==> config.mk <==
export PLATFORM = ihp-sg13g2
export DESIGN_NAME = imem_loader_flat
export DESIGN_NICKNAME = d
export VERILOG_FILES = /design/src/rtl/imem_loader_if.sv /design/src/rtl/imem_loader.sv /design/src/flat_wrapper.sv
export SDC_FILE = /design/constraint.sdc
export NUM_CORES = 1
export LEC_CHECK = 0
export ABC_AREA = 1
export BUFFER_PORTS_ARGS = -buffer_cell sg13g2_buf_2
export CAP_MARGIN = 20
export CORE_ASPECT_RATIO = 0.7
export CORE_UTILIZATION = 57
export DETAILED_ROUTE_END_ITERATION = 6
export PLACE_DENSITY = 0.78
export SLEW_MARGIN = 20
export SYNTH_ARGS = -nofsm -noshare
export SYNTH_HDL_FRONTEND = slang
export SYNTH_SLANG_ARGS = --single-unit
==> constraint.sdc <==
create_clock -name i_clk -period 3.17 [get_ports i_clk]
set_clock_uncertainty 0.2 [all_clocks]
set_input_delay 0.317 -clock i_clk [delete_from_list [all_inputs] [get_ports i_clk]]
set_output_delay 0.317 -clock i_clk [all_outputs]
set_load 0.01 [all_outputs]
==> src/rtl/imem_loader_if.sv <==
// Byte-stream and instruction-memory write signals for imem_loader.
// The loader uses the slave modport; the host or byte receiver uses the master modport.
interface imem_loader_if #(
   parameter int unsigned ADDR_W = 15
);
   logic              start;
   logic [7:0]        rx_data;
   logic              rx_valid;
   logic              rx_ready;
   logic              mem_we;
   logic [ADDR_W-1:0] mem_addr;
   logic [31:0]       mem_wdata;
   logic              busy;
   logic              done;
   logic              error;
   logic              cpu_hold;

   modport master (
      output start, rx_data, rx_valid,
      input  rx_ready, mem_we, mem_addr, mem_wdata, busy, done, error, cpu_hold
   );

   modport slave (
      input  start, rx_data, rx_valid,
      output rx_ready, mem_we, mem_addr, mem_wdata, busy, done, error, cpu_hold
   );
endinterface

==> src/rtl/imem_loader.sv <==
// imem_loader: assembles a little-endian byte stream into words written to instruction memory.
// Define IMEM_LOADER_CHECKSUM_EN to require a trailing XOR checksum byte after the data.
module imem_loader #(
   parameter int unsigned ADDR_W = 15
) (
   input logic          i_clk,
   input logic          i_rst,
   imem_loader_if.slave bus
);
   typedef enum logic [2:0] {StIdle, StLen, StData, StWrite, StChk, StDone} state_e;

   localparam logic [32:0] MaxWords = 33'd1 << ADDR_W;

   state_e            r_state, w_state_nxt;
   logic [1:0]        r_byte_cnt;
   logic [23:0]       r_shift;
   logic [ADDR_W:0]   r_count;
   logic [ADDR_W:0]   r_index;
   logic [ADDR_W-1:0] r_mem_addr;
   logic [31:0]       r_mem_wdata;
   logic              r_error;
`ifdef IMEM_LOADER_CHECKSUM_EN
   logic [7:0]        r_chk;
`endif

   logic              w_rx_ready;
   logic              w_xfer;
   logic              w_field_done;
   logic              w_start_ok;
   logic              w_too_long;
   logic [31:0]       w_word;
   logic [ADDR_W:0]   w_index_inc;

   assign w_rx_ready   = (r_state == StLen) || (r_state == StData) || (r_state == StChk);
   assign w_xfer       = bus.rx_valid && w_rx_ready;
   assign w_field_done = w_xfer && (r_byte_cnt == 2'd3);
   assign w_start_ok   = bus.start && ((r_state == StIdle) || (r_state == StDone));
   // New byte enters at the top so the first byte of a field ends up in [7:0].
   assign w_word       = {bus.rx_data, r_shift};
   assign w_too_long   = {1'b0, w_word} > MaxWords;
   assign w_index_inc  = r_index + (ADDR_W+1)'(1);

   assign bus.rx_ready  = w_rx_ready;
   assign bus.mem_we    = (r_state == StWrite);
   assign bus.mem_addr  = r_mem_addr;
   assign bus.mem_wdata = r_mem_wdata;
   assign bus.busy      = (r_state == StLen) || (r_state == StData) ||
                          (r_state == StWrite) || (r_state == StChk);
   assign bus.done      = (r_state == StDone);
   assign bus.error     = r_error;
   assign bus.cpu_hold  = !((r_state == StDone) && !r_error);

   always_comb begin
      w_state_nxt = r_state;
      unique case (r_state)
         StIdle:  if (bus.start) w_state_nxt = StLen;
         StLen: begin
            if (w_field_done) begin
               if ((w_word == 32'd0) || w_too_long) w_state_nxt = StDone;
               else                                 w_state_nxt = StData;
            end
         end
         StData:  if (w_field_done) w_state_nxt = StWrite;
         StWrite: begin
            if (w_index_inc == r_count) begin
`ifdef IMEM_LOADER_CHECKSUM_EN
               w_state_nxt = StChk;
`else
               w_state_nxt = StDone;
`endif
            end else begin
               w_state_nxt = StData;
            end
         end
         StChk:   if (w_xfer) w_state_nxt = StDone;
         StDone:  if (bus.start) w_state_nxt = StLen;
         default: w_state_nxt = StIdle;
      endcase
   end

   always_ff @(posedge i_clk or posedge i_rst) begin
      if (i_rst) begin
         r_state     <= StIdle;
         r_byte_cnt  <= 2'd0;
         r_shift     <= 24'd0;
         r_count     <= '0;
         r_index     <= '0;
         r_mem_addr  <= '0;
         r_mem_wdata <= 32'd0;
         r_error     <= 1'b0;
`ifdef IMEM_LOADER_CHECKSUM_EN
         r_chk       <= 8'd0;
`endif
      end else begin
         r_state <= w_state_nxt;
         if (w_start_ok) begin
            r_byte_cnt <= 2'd0;
            r_index    <= '0;
            r_error    <= 1'b0;
`ifdef IMEM_LOADER_CHECKSUM_EN
            r_chk      <= 8'd0;
`endif
         end
         if (w_xfer && ((r_state == StLen) || (r_state == StData))) begin
            r_byte_cnt <= r_byte_cnt + 2'd1;
            r_shift    <= w_word[31:8];
         end
         if ((r_state == StLen) && w_field_done) begin
            r_count <= w_word[ADDR_W:0];
            if (w_too_long) r_error <= 1'b1;
         end
         if ((r_state == StData) && w_field_done) begin
            r_mem_addr  <= r_index[ADDR_W-1:0];
            r_mem_wdata <= w_word;
         end
         if (r_state == StWrite) r_index <= w_index_inc;
`ifdef IMEM_LOADER_CHECKSUM_EN
         if ((r_state == StData) && w_xfer) r_chk <= r_chk ^ bus.rx_data;
         if ((r_state == StChk) && w_xfer && (bus.rx_data != r_chk)) r_error <= 1'b1;
`endif
      end
   end
endmodule
==> src/flat_wrapper.sv <==
// flat-port wrapper written by rule: the top's interface ports become plain ports
module imem_loader_flat 
#(
   parameter int unsigned ADDR_W = 15
)
  (i_clk, i_rst, bus_start, bus_rx_data, bus_rx_valid, bus_rx_ready, bus_mem_we, bus_mem_addr, bus_mem_wdata, bus_busy, bus_done, bus_error, bus_cpu_hold);
  imem_loader_if #(.ADDR_W(ADDR_W)) bus_i ();
  input logic i_clk;
  input logic i_rst;
  input wire logic [$bits(bus_i.start)-1:0] bus_start;
  input wire logic [$bits(bus_i.rx_data)-1:0] bus_rx_data;
  input wire logic [$bits(bus_i.rx_valid)-1:0] bus_rx_valid;
  output wire logic [$bits(bus_i.rx_ready)-1:0] bus_rx_ready;
  output wire logic [$bits(bus_i.mem_we)-1:0] bus_mem_we;
  output wire logic [$bits(bus_i.mem_addr)-1:0] bus_mem_addr;
  output wire logic [$bits(bus_i.mem_wdata)-1:0] bus_mem_wdata;
  output wire logic [$bits(bus_i.busy)-1:0] bus_busy;
  output wire logic [$bits(bus_i.done)-1:0] bus_done;
  output wire logic [$bits(bus_i.error)-1:0] bus_error;
  output wire logic [$bits(bus_i.cpu_hold)-1:0] bus_cpu_hold;
  assign bus_i.start = bus_start;
  assign bus_i.rx_data = bus_rx_data;
  assign bus_i.rx_valid = bus_rx_valid;
  assign bus_rx_ready = bus_i.rx_ready;
  assign bus_mem_we = bus_i.mem_we;
  assign bus_mem_addr = bus_i.mem_addr;
  assign bus_mem_wdata = bus_i.mem_wdata;
  assign bus_busy = bus_i.busy;
  assign bus_done = bus_i.done;
  assign bus_error = bus_i.error;
  assign bus_cpu_hold = bus_i.cpu_hold;
  imem_loader #(.ADDR_W(ADDR_W)) u_core (.i_clk(i_clk), .i_rst(i_rst), .bus(bus_i));
endmodule
# Yosys cells after proc, flatten, opt, wreduce, memory -nomap -nowiden
# Index checks and enable logic that the tools add are counted.
# word_totals
wordCells	57
inputBits	12
output_inout_bits	53
ff_bits	109
# classes
addsub	2
reduce_logical	21
n_eq_ne	11
muxes	14
magnitude_cmp	1
# ops
op	count
32-bit by 16-bit greater-than comparator with 1-bit output, second input constant	1
32-bit zero test	1
16-bit two-way mux	2
3-bit two-way mux	6
16-bit by 1-bit adder with 16-bit output, second input constant	1
16-bit == test	1
3-bit case mux with 5 select lines	1
2-bit by 1-bit inequality test with 1-bit output, second input constant	4
1-bit logical AND	7
3-bit by 2-bit == test with 1-bit output, second input constant	2
3-bit == test, second input constant	2
1-bit logical OR	6
2-bit two-way mux	2
4-bit AND reduction	1
2-bit nonzero test	2
3-bit by 1-bit == test with 1-bit output, second input constant	1
3-bit zero test	1
1-bit two-way mux	3
2-bit by 1-bit adder with 2-bit output, second input constant	1
2-bit == test, second input constant	1
1-bit zero test	2
2-bit OR reduction	1

# Logic depth before layout (Yosys ltp)
# Gate-level depths: netlist (run 1).
# logic_depth
word_depth	7
depth_mapped	21
ltp_nobuf	20

# Worst setup path after synthesis (run 1)
# OpenSTA, ideal clock, no wires.
# synth_timing
path_kind	register to register
startpoint	register u_core.r_index[1]
endpoint	register u_core.r_state[0]
synth_period_minus_slack_ns	1.830
n_path_buf	1
setup_time_ns	0.117
setup_slack_ns	1.340
arrival_time_ns	1.513
required_ns	2.853
stages_incl_launch_ff	15
path_cell_list	dfrbpq_1 -> buf_8 -> nand2_2 -> nor3_2 -> nand4_1 -> nor3_2 -> nand4_1 -> nor3_2 -> nand2_2 -> nand2_2 -> xor2_1 -> nand4_1 -> nand2_1 -> nand2_2 -> nand2_1
# synth_between
elab_chain_len	4
# synth_lines
element	line	text
start, declared	imem_loader.sv:18	logic [ADDR_W:0] r_index;
start signal, assigned	imem_loader.sv:116	if (r_state == StWrite) r_index <= w_index_inc;
16-bit by 1-bit adder with 16-bit output	imem_loader.sv:41	assign w_index_inc = r_index + (ADDR_W+1)'(1);
16-bit == test	imem_loader.sv:65	if (w_index_inc == r_count) begin
3-bit two-way mux	imem_loader.sv:65	
3-bit case mux with 5 select lines	imem_loader.sv:55	unique case (r_state)
end signal, assigned	imem_loader.sv:83	r_state <= StIdle;
end signal, assigned	imem_loader.sv:95	r_state <= w_state_nxt;
end, declared	imem_loader.sv:14	state_e r_state, w_state_nxt;
# No other way between the ends.
# A chain may end at the register's enable or synchronous reset.

# Worst setup path in the final report (run 1)
# layout_timing
startpoint	register u_core.r_index[0]
endpoint	register u_core.r_state[2]
# Same word-level chain as after synthesis.

==> results of run 1 <==
==> Yosys cell counts (all sizes together) <==
library cell	n	area, sq um
a21o	1	12.70
a21oi	6	54.43
a22oi	3	32.55
buf	24	206.8
dfrbpq	109	5340
inv	68	370.1
mux2	1	18.14
nand2	160	1176
nand2b	3	27.22
nand3	15	136.1
nand4	11	119.8
nor2	16	116.1
nor2b	1	9.072
nor3	11	136.1
nor4	4	43.55
o21ai	102	925.3
xnor2	8	116.1
xor2	6	87.09
==> layout make-up <==
type,count,share of cell area
clock buffers,17,0.07215
inverters,68,0.03564
flip-flops and latches,109,0.5142
clock inverters,3,0.001572
multi-input cells,348,0.2898
repair buffers,108,0.08665
==> through the flow <==
stage	util	std cells	cell area, sq um	hold WS, ps	setup slack (ps)
final	0.6817	653	10390	30.16	812.5
after global routing	0.6817	653	10390	3.888	605.8
after CTS	0.6817	653	10390	20.99	824.1
after detailed placement	0.6314	633	9620	80.93	917.8
after global placement	0.6314	633	9620	77.54	1084
after floorplan	-	549	8927	67.88	573.2
==> flip-flops by register name, summed over array words and instances (netlist names) <==
register / count
u_core.r_index: 16
u_core.bus.mem_addr: 15
u_core.bus.mem_wdata: 32
u_core.r_count: 16
u_core.r_byte_cnt: 2
u_core.r_state: 3
u_core.r_shift: 24
u_core.bus.error: 1
==> per-layer routing <==
layer / GRT usage / vias up / share of wire
Metal2: 0.2091 / 1784 / 0.52
Metal5: 0 / - / 0.0037
Metal3: 0.1407 / 51 / 0.46
Metal1: - / 2064 / -
Metal4: 0 / 3 / 0.019
==> where the power goes <==
group          switching [mW]  total (mW)  internal, mW
clock network           0.377        1.14         0.758
registers               0.250        2.91          2.66
logic                   0.773        1.25         0.477
==> cell families (layout without fill, tap and decap cells) <==
group,Yosys count,in the layout,share of synthesized area
buffers and inverters,92,196,0.06463
AND/OR/NAND/NOR,221,221,0.1976
XOR/XNOR,14,14,0.02276
flip-flops,109,109,0.5982
multiplexers,1,1,0.002033
AO/OA/AOI/OAI,112,112,0.1148
==> worst max path at each step <==
| stage | from | to | slack [ps] | cells past startpoint |
|---|---|---|---|---|
| 2_1_floorplan | i_rst | u_core.bus.error | 570 | 1 |
| 3_3_place_gp | u_core.r_index[0] | u_core.r_state[0] | 1080 | 14 |
| 3_5_place_dp | u_core.r_index[0] | u_core.r_state[2] | 920 | 14 |
| 4_1_cts | u_core.r_index[0] | u_core.r_state[2] | 820 | 14 |
| 5_1_grt | u_core.r_index[0] | u_core.r_state[2] | 610 | 14 |
| 6_report | u_core.r_index[0] | u_core.r_state[2] | 810 | 14 |
==> critical path: stages (launching register included) <==
cell,delay (ps)
dfrbpq_1,280
nand3_1,200
nor3_1,170
nand4_1,280
nor3_2,200
nand4_1,210
nand2_1,100
nand2_1,60
nand2_1,40
nand3_1,90
nor2_1,110
nand4_1,140
nand2_1,70
nand2_2,50
nand2_1,30
==> run metrics, run 1 <==
1st-iter DRT viols=183; setup repair bufs after CTS=0; outcome=finished, violations left; #FFs+latches synth=109; GR Overflow Total=0; max-cap viol count=0; Power Density=510.2 nW/um^2; fin crit period=2358 ps; die span in x=184.6 microns; syn nets=561; GRT Total Usage=0.08574; vias in the first global route=4,067; flop-to-flop setup slack=810 ps; VDD IR-drop max=12.95 mV; fillers=699; critical path peak fanout=8; fmax=424.2 MHz; vias post-DR=3,902; drt pass-1 iters=4; vias per inst=5.975; first-pass GRT wire length=25.70 mm; Layout area overhead=16.34%; std cell rows=27; setup_tns=0 ps; Metal4 WL=309 microns; Well Taps=0; Unique masters post-synth=21; CTS resizes=0; RSZ-0062 raised after global routing=no; CTS Root Cell=buf_8; dpl hpwl=12.49 mm; Ys Warns=1; Hold WC Path Type=in2reg; initial antenna violation count=0; # nets final=664; clock latency on the worst-skew pair=300 ps; wl on Metal2=8.242 mm; cells after synthesis=549; clk buf depth=2; largest net degree at the start of global routing=17; startpoint types=flop; multi-input logic area=3010 sq um; period utilization=0.7437; CTS tree=built; DRC viols=0; crit path kind=reg2reg; Vert. Die Dim=139.7 microns; Metal3 wire len=7.311 mm; FF/Latch Area=5340 sq um; CTS Buf Count=17; Max H-tree Level=4; io pins=65; mean post-synth cell area=16.26 sq um; max-fanout violation count=1; Routed WL=15.92 mm; WP data arrival=2340 ps; Post-CTS Hold Buffers=0; clock-pin slew on the worst setup and hold paths=30 ps; Cells on Worst Hold Path=3; commonest cells after routing, fill and taps aside=nand2_1 (156), dfrbpq_1 (109), o21ai_1 (102), inv_1 (71), buf_2 (64); Initial Util=0.5859; Power, Total=5.299 mW; crit end category=flop; Post-DRT Antenna Nets=0; Hold Startpoint=bus_rx_data[0]; Final Hold Vio Count=0; reg2reg path depth=14; clock sink total=109; number of port buffers=64; die area=25,790 sq um; Post-Syn Area=8927 sq um; core area=15,240 sq um; commonest non-fill, non-tap cell in the layout=nand2_1; share of layout cells above drive strength 1=0.1378; worst slew pin tran=355.5 ps; Relative slew margins=0.8582; Seq/Total Area, Yosys=0.5982; Final Max Slew Viols=0; launch instance of the worst register-to-register path=u_core.r_index[0]; routed length per instance=24.38 microns; leakage=373.5 nW; Hold Path Sink=u_core.bus.mem_wdata[24]; Final setup viols=0; WP data required=3150 ps; reg2reg end=u_core.r_state[2]; failing checks=max-fanout violations; routability cong.=0.5100; # diodes=0
Power figures use the tool's default switching activity.
==> inputs of run 2 (changes only) <==
ABC_AREA = 0   (was 1)
CORE_UTILIZATION = 52   (was 57)
PLACE_DENSITY = 0.75   (was 0.78)
clock period = 2.05 ns   (was 3.17 ns; I/O delays follow)
==> run metrics, run 2 <==
commonest cells after routing, fill and taps aside=dfrbpq_1 (109), mux2_1 (90), buf_2 (70), buf_1 (49), o21ai_1 (38); critical path peak fanout=8 (unchanged); max-fanout violation count=1 (unchanged); vias in the first global route=3,803 (-6.5%); outcome=finished, violations left; CTS tree=built; GRT Total Usage=0.07711 (-0.008626); reg2reg path depth=8 (-6); post-synth top area share=0.5729 (-0.02526); flip-flop count of the largest register after layout=32 (unchanged); flop-to-flop setup slack=110 ps (-700 ps); Vert. Die Dim=147.0 microns (+5.2%); core area=17,470 sq um (+15%); Largest stage delay, worst path=240 ps (-40 ps); max-cap viol count=0 (unchanged); P_sw=1.396 mW (-0.33%); Post-Route Utilization=0.6237 (-0.05797); 1st-iter DRT viols=181 (-1.1%); Hold WC Path Type=reg2reg; WP data arrival=1910 ps (-430 ps); Routed WL=15.92 mm (about the same); clk buf depth=2 (unchanged); final worst slack=113.1 ps (-699.4 ps); VDD IR-drop max=11.85 mV (-8.5%); period utilization=0.9448 (+0.2011); startpoint types=flop; Clk pwr share=0.264 (+0.050); Final Max Slew Viols=0 (unchanged); #FFs+latches synth=109 (unchanged); Post-Syn Area=9321 sq um (+4.4%); WP data required=2030 ps (-1120 ps); fin crit period=1937 ps (-420.6 ps); power share of the combinational group=0.150 (-0.086); commonest non-fill, non-tap cell in the layout=dfrbpq_1; failing checks=max-fanout violations; initial antenna violation count=0 (unchanged); GR Overflow Total=0 (unchanged); Final Hold Vio Count=0 (unchanged); Relative slew margins=0.8453 (-0.01289); syn nets=449 (-20%); share of layout cells above drive strength 1=0.1706 (+0.03277); Critical path buffers and inverters=1 (+1); CTS Root Cell=buf_8; Synth area leader=dfrbpq_1; DRC viols=0 (unchanged); io pins=65 (unchanged); Layout area overhead=16.90%; drt pass-1 iters=4 (unchanged); leakage=487.3 nW (+30%); multi-input logic area=3558 sq um (+18%); sequential share of power=0.586 (+0.036); # diodes=0 (unchanged); gate family responsible for the most delay along the worst path=simple AND/OR/NAND/NOR gates; dpl hpwl=12.02 mm (-3.7%); # nets final=562 (-15%); largest net degree at the start of global routing=17 (unchanged); Ys Warns=1 (unchanged); fillers=847 (+21%); worst slew pin tran=387.8 ps (+32.31 ps); most frequent cell after synthesis=dfrbpq_1; first-pass GRT wire length=25.38 mm (-1.3%); launch instance of the worst register-to-register path=u_core.r_index[3]; crit end category=flop; FF/Latch Area=5340 sq um (unchanged); Pint=5.242 mW (+34%); clock latency on the worst-skew pair=300 ps (about the same); Synth area leaders=dfrbpq_1 (57%), mux2_1 (18%), o21ai_1 (3.7%), buf_1 (1.9%), nand3_1 (1.7%); Max H-tree Level=4 (unchanged); synth cell count leaders=dfrbpq_1 (109), mux2_1 (90), o21ai_1 (38), buf_1 (25), nor2_1 (18); die area=28,670 sq um (+11%); cells after synthesis=437 (-20%); slowest CP cell=dfrbpq_1; clock-pin slew on the worst setup and hold paths=30 ps (about the same); worst slack, placed=133.0 ps (-784.8 ps); Well Taps=0 (unchanged); RSZ-0062 raised after global routing=no; clock sink total=109 (unchanged); Power Density=609.3 nW/um^2 (+19%); reg2reg end=u_core.r_state[2]; crit path kind=reg2reg; Post-DRT Antenna Nets=0 (unchanged); Initial Util=0.5335 (-0.05238); mean post-synth cell area=21.33 sq um (+31%); Unique masters post-synth=31 (+48%); number of port buffers=64 (unchanged); Cells on Worst Hold Path=2 (-1); routability cong.=0.4984 (-2.3%); routed length per instance=28.90 microns (+19%); Final setup viols=0 (unchanged); setup_tns=0 ps (unchanged); vias per inst=6.475 (+8.4%); Power, Total=6.638 mW (+25%); Hold Path Sink=u_core.r_byte_cnt[1]; Sw Share=0.2102 (-0.05399); CTS Buf Count=17 (unchanged); fmax=516.3 MHz (+22%); Seq/Total Area, Yosys=0.5729 (-0.02526); vias post-DR=3,568 (-8.6%); Hold Startpoint=u_core.r_byte_cnt[1]; die span in x=195.0 microns (+5.7%); Main synth FF type=dfrbpq_1; std cell rows=29 (+7.4%); worst path cell trace=nand4_1 > buf_2 > nor4_2 > nand3b_1 > nand3b_1 > nor4_2 > and4_1 > a21o_1
run 2: cell count changes after synthesis, sizes merged, moves of 4 or more:
| cell | before | now |
|---|---|---|
| and3 | 0 | 5 |
| buf | 24 | 35 |
| mux2 | 1 | 90 |
| a221oi | 0 | 4 |
| nand3b | 0 | 6 |
| o21ai | 102 | 38 |
| nand2b | 3 | 8 |
| a21o | 1 | 6 |
| nor3 | 11 | 6 |
| a21oi | 6 | 14 |
| inv | 68 | 14 |
| nand2 | 160 | 15 |
| nor4 | 4 | 11 |
run 2: cell families (layout without fill, tap and decap cells):
family	Yosys count	after routing	synth area share
xor+xnor	17	17	0.02648
simple gates	104	104	0.1080
mux	90	90	0.1752
flops	109	109	0.5729
buf+inv	49	163	0.04536
compound gates	68	68	0.07200
run 2: timing repair:
action,4_1_cts,5_1_grt
hold endpoints to repair,19,0
gates resized for setup,0,2
hold buffers,9,0
setup buffers,0,0
endpoints found under the setup margin,0,3
run 2: cell type report:
cell class / instances / area share
multi-input cells: 279 / 0.3266
repair buffers: 129 / 0.1057
flip-flops and latches: 109 / 0.4901
inverters: 14 / 0.007327
clock buffers: 17 / 0.06878
clock inverters: 3 / 0.001499
run 2: worst reg2reg max path: stages (launching register included):
cell	delay, ps
dfrbpq_1	240
nand4_1	230
buf_2	190
nor4_2	200
nand3b_1	120
nand3b_1	130
nor4_2	150
and4_1	220
a21o_1	120
run 2: power by group through the flow:
stage | logic [mW] | clock network (mW) | registers, mW
after global routing | 1.09 | 1.87 | 3.95
final | 0.997 | 1.75 | 3.89
after floorplan | 0.844 | 0 | 3.74
after global placement | 0.932 | 0 | 3.90
after CTS | 0.989 | 1.78 | 3.89
after detailed placement | 0.969 | 0 | 3.91
run 2: metal layers:
layer,up-vias,wire [microns],track usage
Metal5,-,22,0
Metal4,4,265,0
Metal3,70,7534,0.1340
Metal2,1625,8103,0.1793
Metal1,1869,-,-
run 2: worst max path at each step:
stage,depth (start not counted),to,startpoint
after CTS,8,u_core.r_state[2],u_core.r_index[2]
after detailed placement,8,u_core.r_state[2],u_core.r_index[2]
after floorplan,10,u_core.r_state[2],u_core.r_index[3]
final,8,u_core.r_state[2],u_core.r_index[3]
after global routing,8,u_core.r_state[2],u_core.r_index[2]
after global placement,8,u_core.r_state[2],u_core.r_index[2]
run 2: through the flow:
step           hold slack (ps)  std cells  instance area (sq um)
2_1_floorplan            81.25        437                   9322
3_3_place_gp             93.95        522                   9979
3_5_place_dp             101.9        522                   9979
4_1_cts                  112.5        551                  10890
5_1_grt                  124.2        551                  10900
6_report                 113.8        551                  10900
==> inputs of run 3 (changes only) <==
CORE_UTILIZATION = 58   (was 52)
GPL_ROUTABILITY_DRIVEN = 0   (was not set)
PLACE_DENSITY = 0.79   (was 0.75)
clock period = 1.8 ns   (was 2.05 ns; I/O delays follow)
==> run metrics, run 3 (same netlist as run 2, synthesis figures left out) <==
outcome=finished, violations left; failing checks=max-fanout violations; crit path kind=reg2reg; vias per inst=6.449 (-0.41%); WP data required=1780 ps (-250 ps); power share of the combinational group=0.165 (+0.015); Final Hold Vio Count=0 (unchanged); period utilization=0.9830 (+0.03821); Sw Share=0.2109 (+0.0006378); clk buf depth=2 (unchanged); Post-Route Utilization=0.7226 (+0.09893); fin crit period=1769 ps (-167.4 ps); Max H-tree Level=4 (unchanged); # nets final=592 (+5.3%); vias in the first global route=4,033 (+6.0%); startpoint types=flop; Cells on Worst Hold Path=5 (+3); DRC viols=0 (unchanged); Final setup viols=0 (unchanged); Pint=6.011 mW (+15%); drt pass-1 iters=4 (unchanged); die span in x=186.5 microns (-4.4%); number of port buffers=64 (unchanged); clock latency on the worst-skew pair=300 ps (about the same); Clk pwr share=0.262 (-0.002); RSZ-0062 raised after global routing=yes; Hold Startpoint=bus_start; io pins=65 (unchanged); Layout area overhead=19.64%; Relative slew margins=0.8879 (+0.04255); P_sw=1.606 mW (+15%); final worst slack=30.52 ps (-82.56 ps); reg2reg path depth=8 (unchanged); GRT Total Usage=0.08841 (+0.01130); Vert. Die Dim=141.1 microns (-4.1%); flip-flop count of the largest register after layout=32 (unchanged); CTS tree=built; Well Taps=0 (unchanged); fmax=565.1 MHz (+9.5%); 1st-iter DRT viols=238 (+31%); Routed WL=16.61 mm (+4.3%); crit end category=flop; Post-DRT Antenna Nets=0 (unchanged); sequential share of power=0.573 (-0.013); critical path peak fanout=5 (-3); die area=26,310 sq um (-8.2%); WP data arrival=1750 ps (-160 ps); std cell rows=27 (-6.9%); clock sink total=109 (unchanged); clock-pin slew on the worst setup and hold paths=30 ps (about the same); Power Density=683.1 nW/um^2 (+12%); VDD IR-drop max=8.131 mV (-31%); worst slew pin tran=281.1 ps (-106.7 ps); dpl hpwl=12.40 mm (+3.2%); CTS Buf Count=17 (unchanged); commonest cells after routing, fill and taps aside=dfrbpq_1 (107), mux2_1 (90), buf_2 (79), buf_1 (69), o21ai_1 (38); first-pass GRT wire length=26.53 mm (+4.5%); worst slack, placed=-20.84 ps (-153.8 ps); Hold WC Path Type=in2reg; commonest non-fill, non-tap cell in the layout=dfrbpq_1; initial antenna violation count=0 (unchanged); launch instance of the worst register-to-register path=u_core.r_index[3]; vias post-DR=3,747 (+5.0%); share of layout cells above drive strength 1=0.1859 (+0.01529); core area=15,430 sq um (-12%); reg2reg end=u_core.r_state[2]; setup_tns=0 ps (unchanged); # diodes=0 (unchanged); largest net degree at the start of global routing=17 (unchanged); Power, Total=7.617 mW (+15%); max-fanout violation count=1 (unchanged); flop-to-flop setup slack=30 ps (-80 ps); Initial Util=0.6040 (+0.07045); leakage=356.3 nW (-27%); Hold Path Sink=u_core.r_state[2]; GR Overflow Total=0 (unchanged); CTS Root Cell=buf_8; Final Max Slew Viols=0 (unchanged); max-cap viol count=0 (unchanged); routed length per instance=28.58 microns (-1.1%)
[run 3: what timing repair did]
action | CTS | global route
hold buffers | 9 | 0
setup buffers | 5 | 4
gates resized for setup | 0 | 11
setup endpoints to repair | 3 | 4
pin swaps | 2 | 11
hold endpoints to repair | 18 | 0
[run 3: how the worst max path moves through the flow]
| stage | start | end | slack, ps | cells past startpoint |
|---|---|---|---|---|
| finish | u_core.r_index[3] | u_core.r_state[2] | 30 | 8 |
| floorplan | u_core.r_index[3] | u_core.r_state[2] | 110 | 10 |
| global route | u_core.r_state[0] | bus_mem_we | -50 | 5 |
| CTS | u_core.r_state[0] | bus_mem_we | 20 | 5 |
| detailed placement | u_core.r_index[3] | u_core.r_state[1] | -20 | 8 |
| global placement | u_core.r_index[3] | u_core.r_state[2] | 110 | 8 |
[run 3: layout make-up]
class                      instances  area, sq um
multi-input combinational        279         3571
fill                             627         4280
clock inverter                     3        16.33
sequential                       109         5343
timing repair buffer             159         1393
inverter                          14        78.02
clock buffer                      17        749.3
[run 3: through the flow]
stage / cells / hold slack [ps] / instance area, sq um
2_1_floorplan: 437 / 81.25 / 9322
3_3_place_gp: 543 / 104.4 / 10140
3_5_place_dp: 543 / 108.7 / 10140
4_1_cts: 577 / 88.23 / 11090
5_1_grt: 581 / 120.6 / 11150
6_report: 581 / 110.5 / 11150
[run 3: per-layer routing]
metal / wire, microns / up-vias / share of wire / GRT usage
Metal5: 14 / - / 0.00084 / 0
Metal4: 395 / 2 / 0.024 / 0.001022
Metal3: 7917 / 77 / 0.48 / 0.1521
Metal2: 8279 / 1736 / 0.50 / 0.2056
Metal1: - / 1932 / - / -
[run 3: worst max-delay path: stages, from the launching register on]
cell	delay (ps)
dfrbpq_1	180
nand4_1	180
buf_2	150
nor4_2	140
nand3b_1	120
nand3b_1	130
nor4_2	210
and4_1	230
a21o_1	120
[run 3: power by group through the flow]
stage	clock network, mW	logic, mW	registers, mW
after floorplan	0	0.961	4.26
after global placement	0	1.18	4.37
after detailed placement	0	1.21	4.39
after CTS	2.02	1.23	4.36
after global routing	2.11	1.38	4.42
final	2.00	1.25	4.37
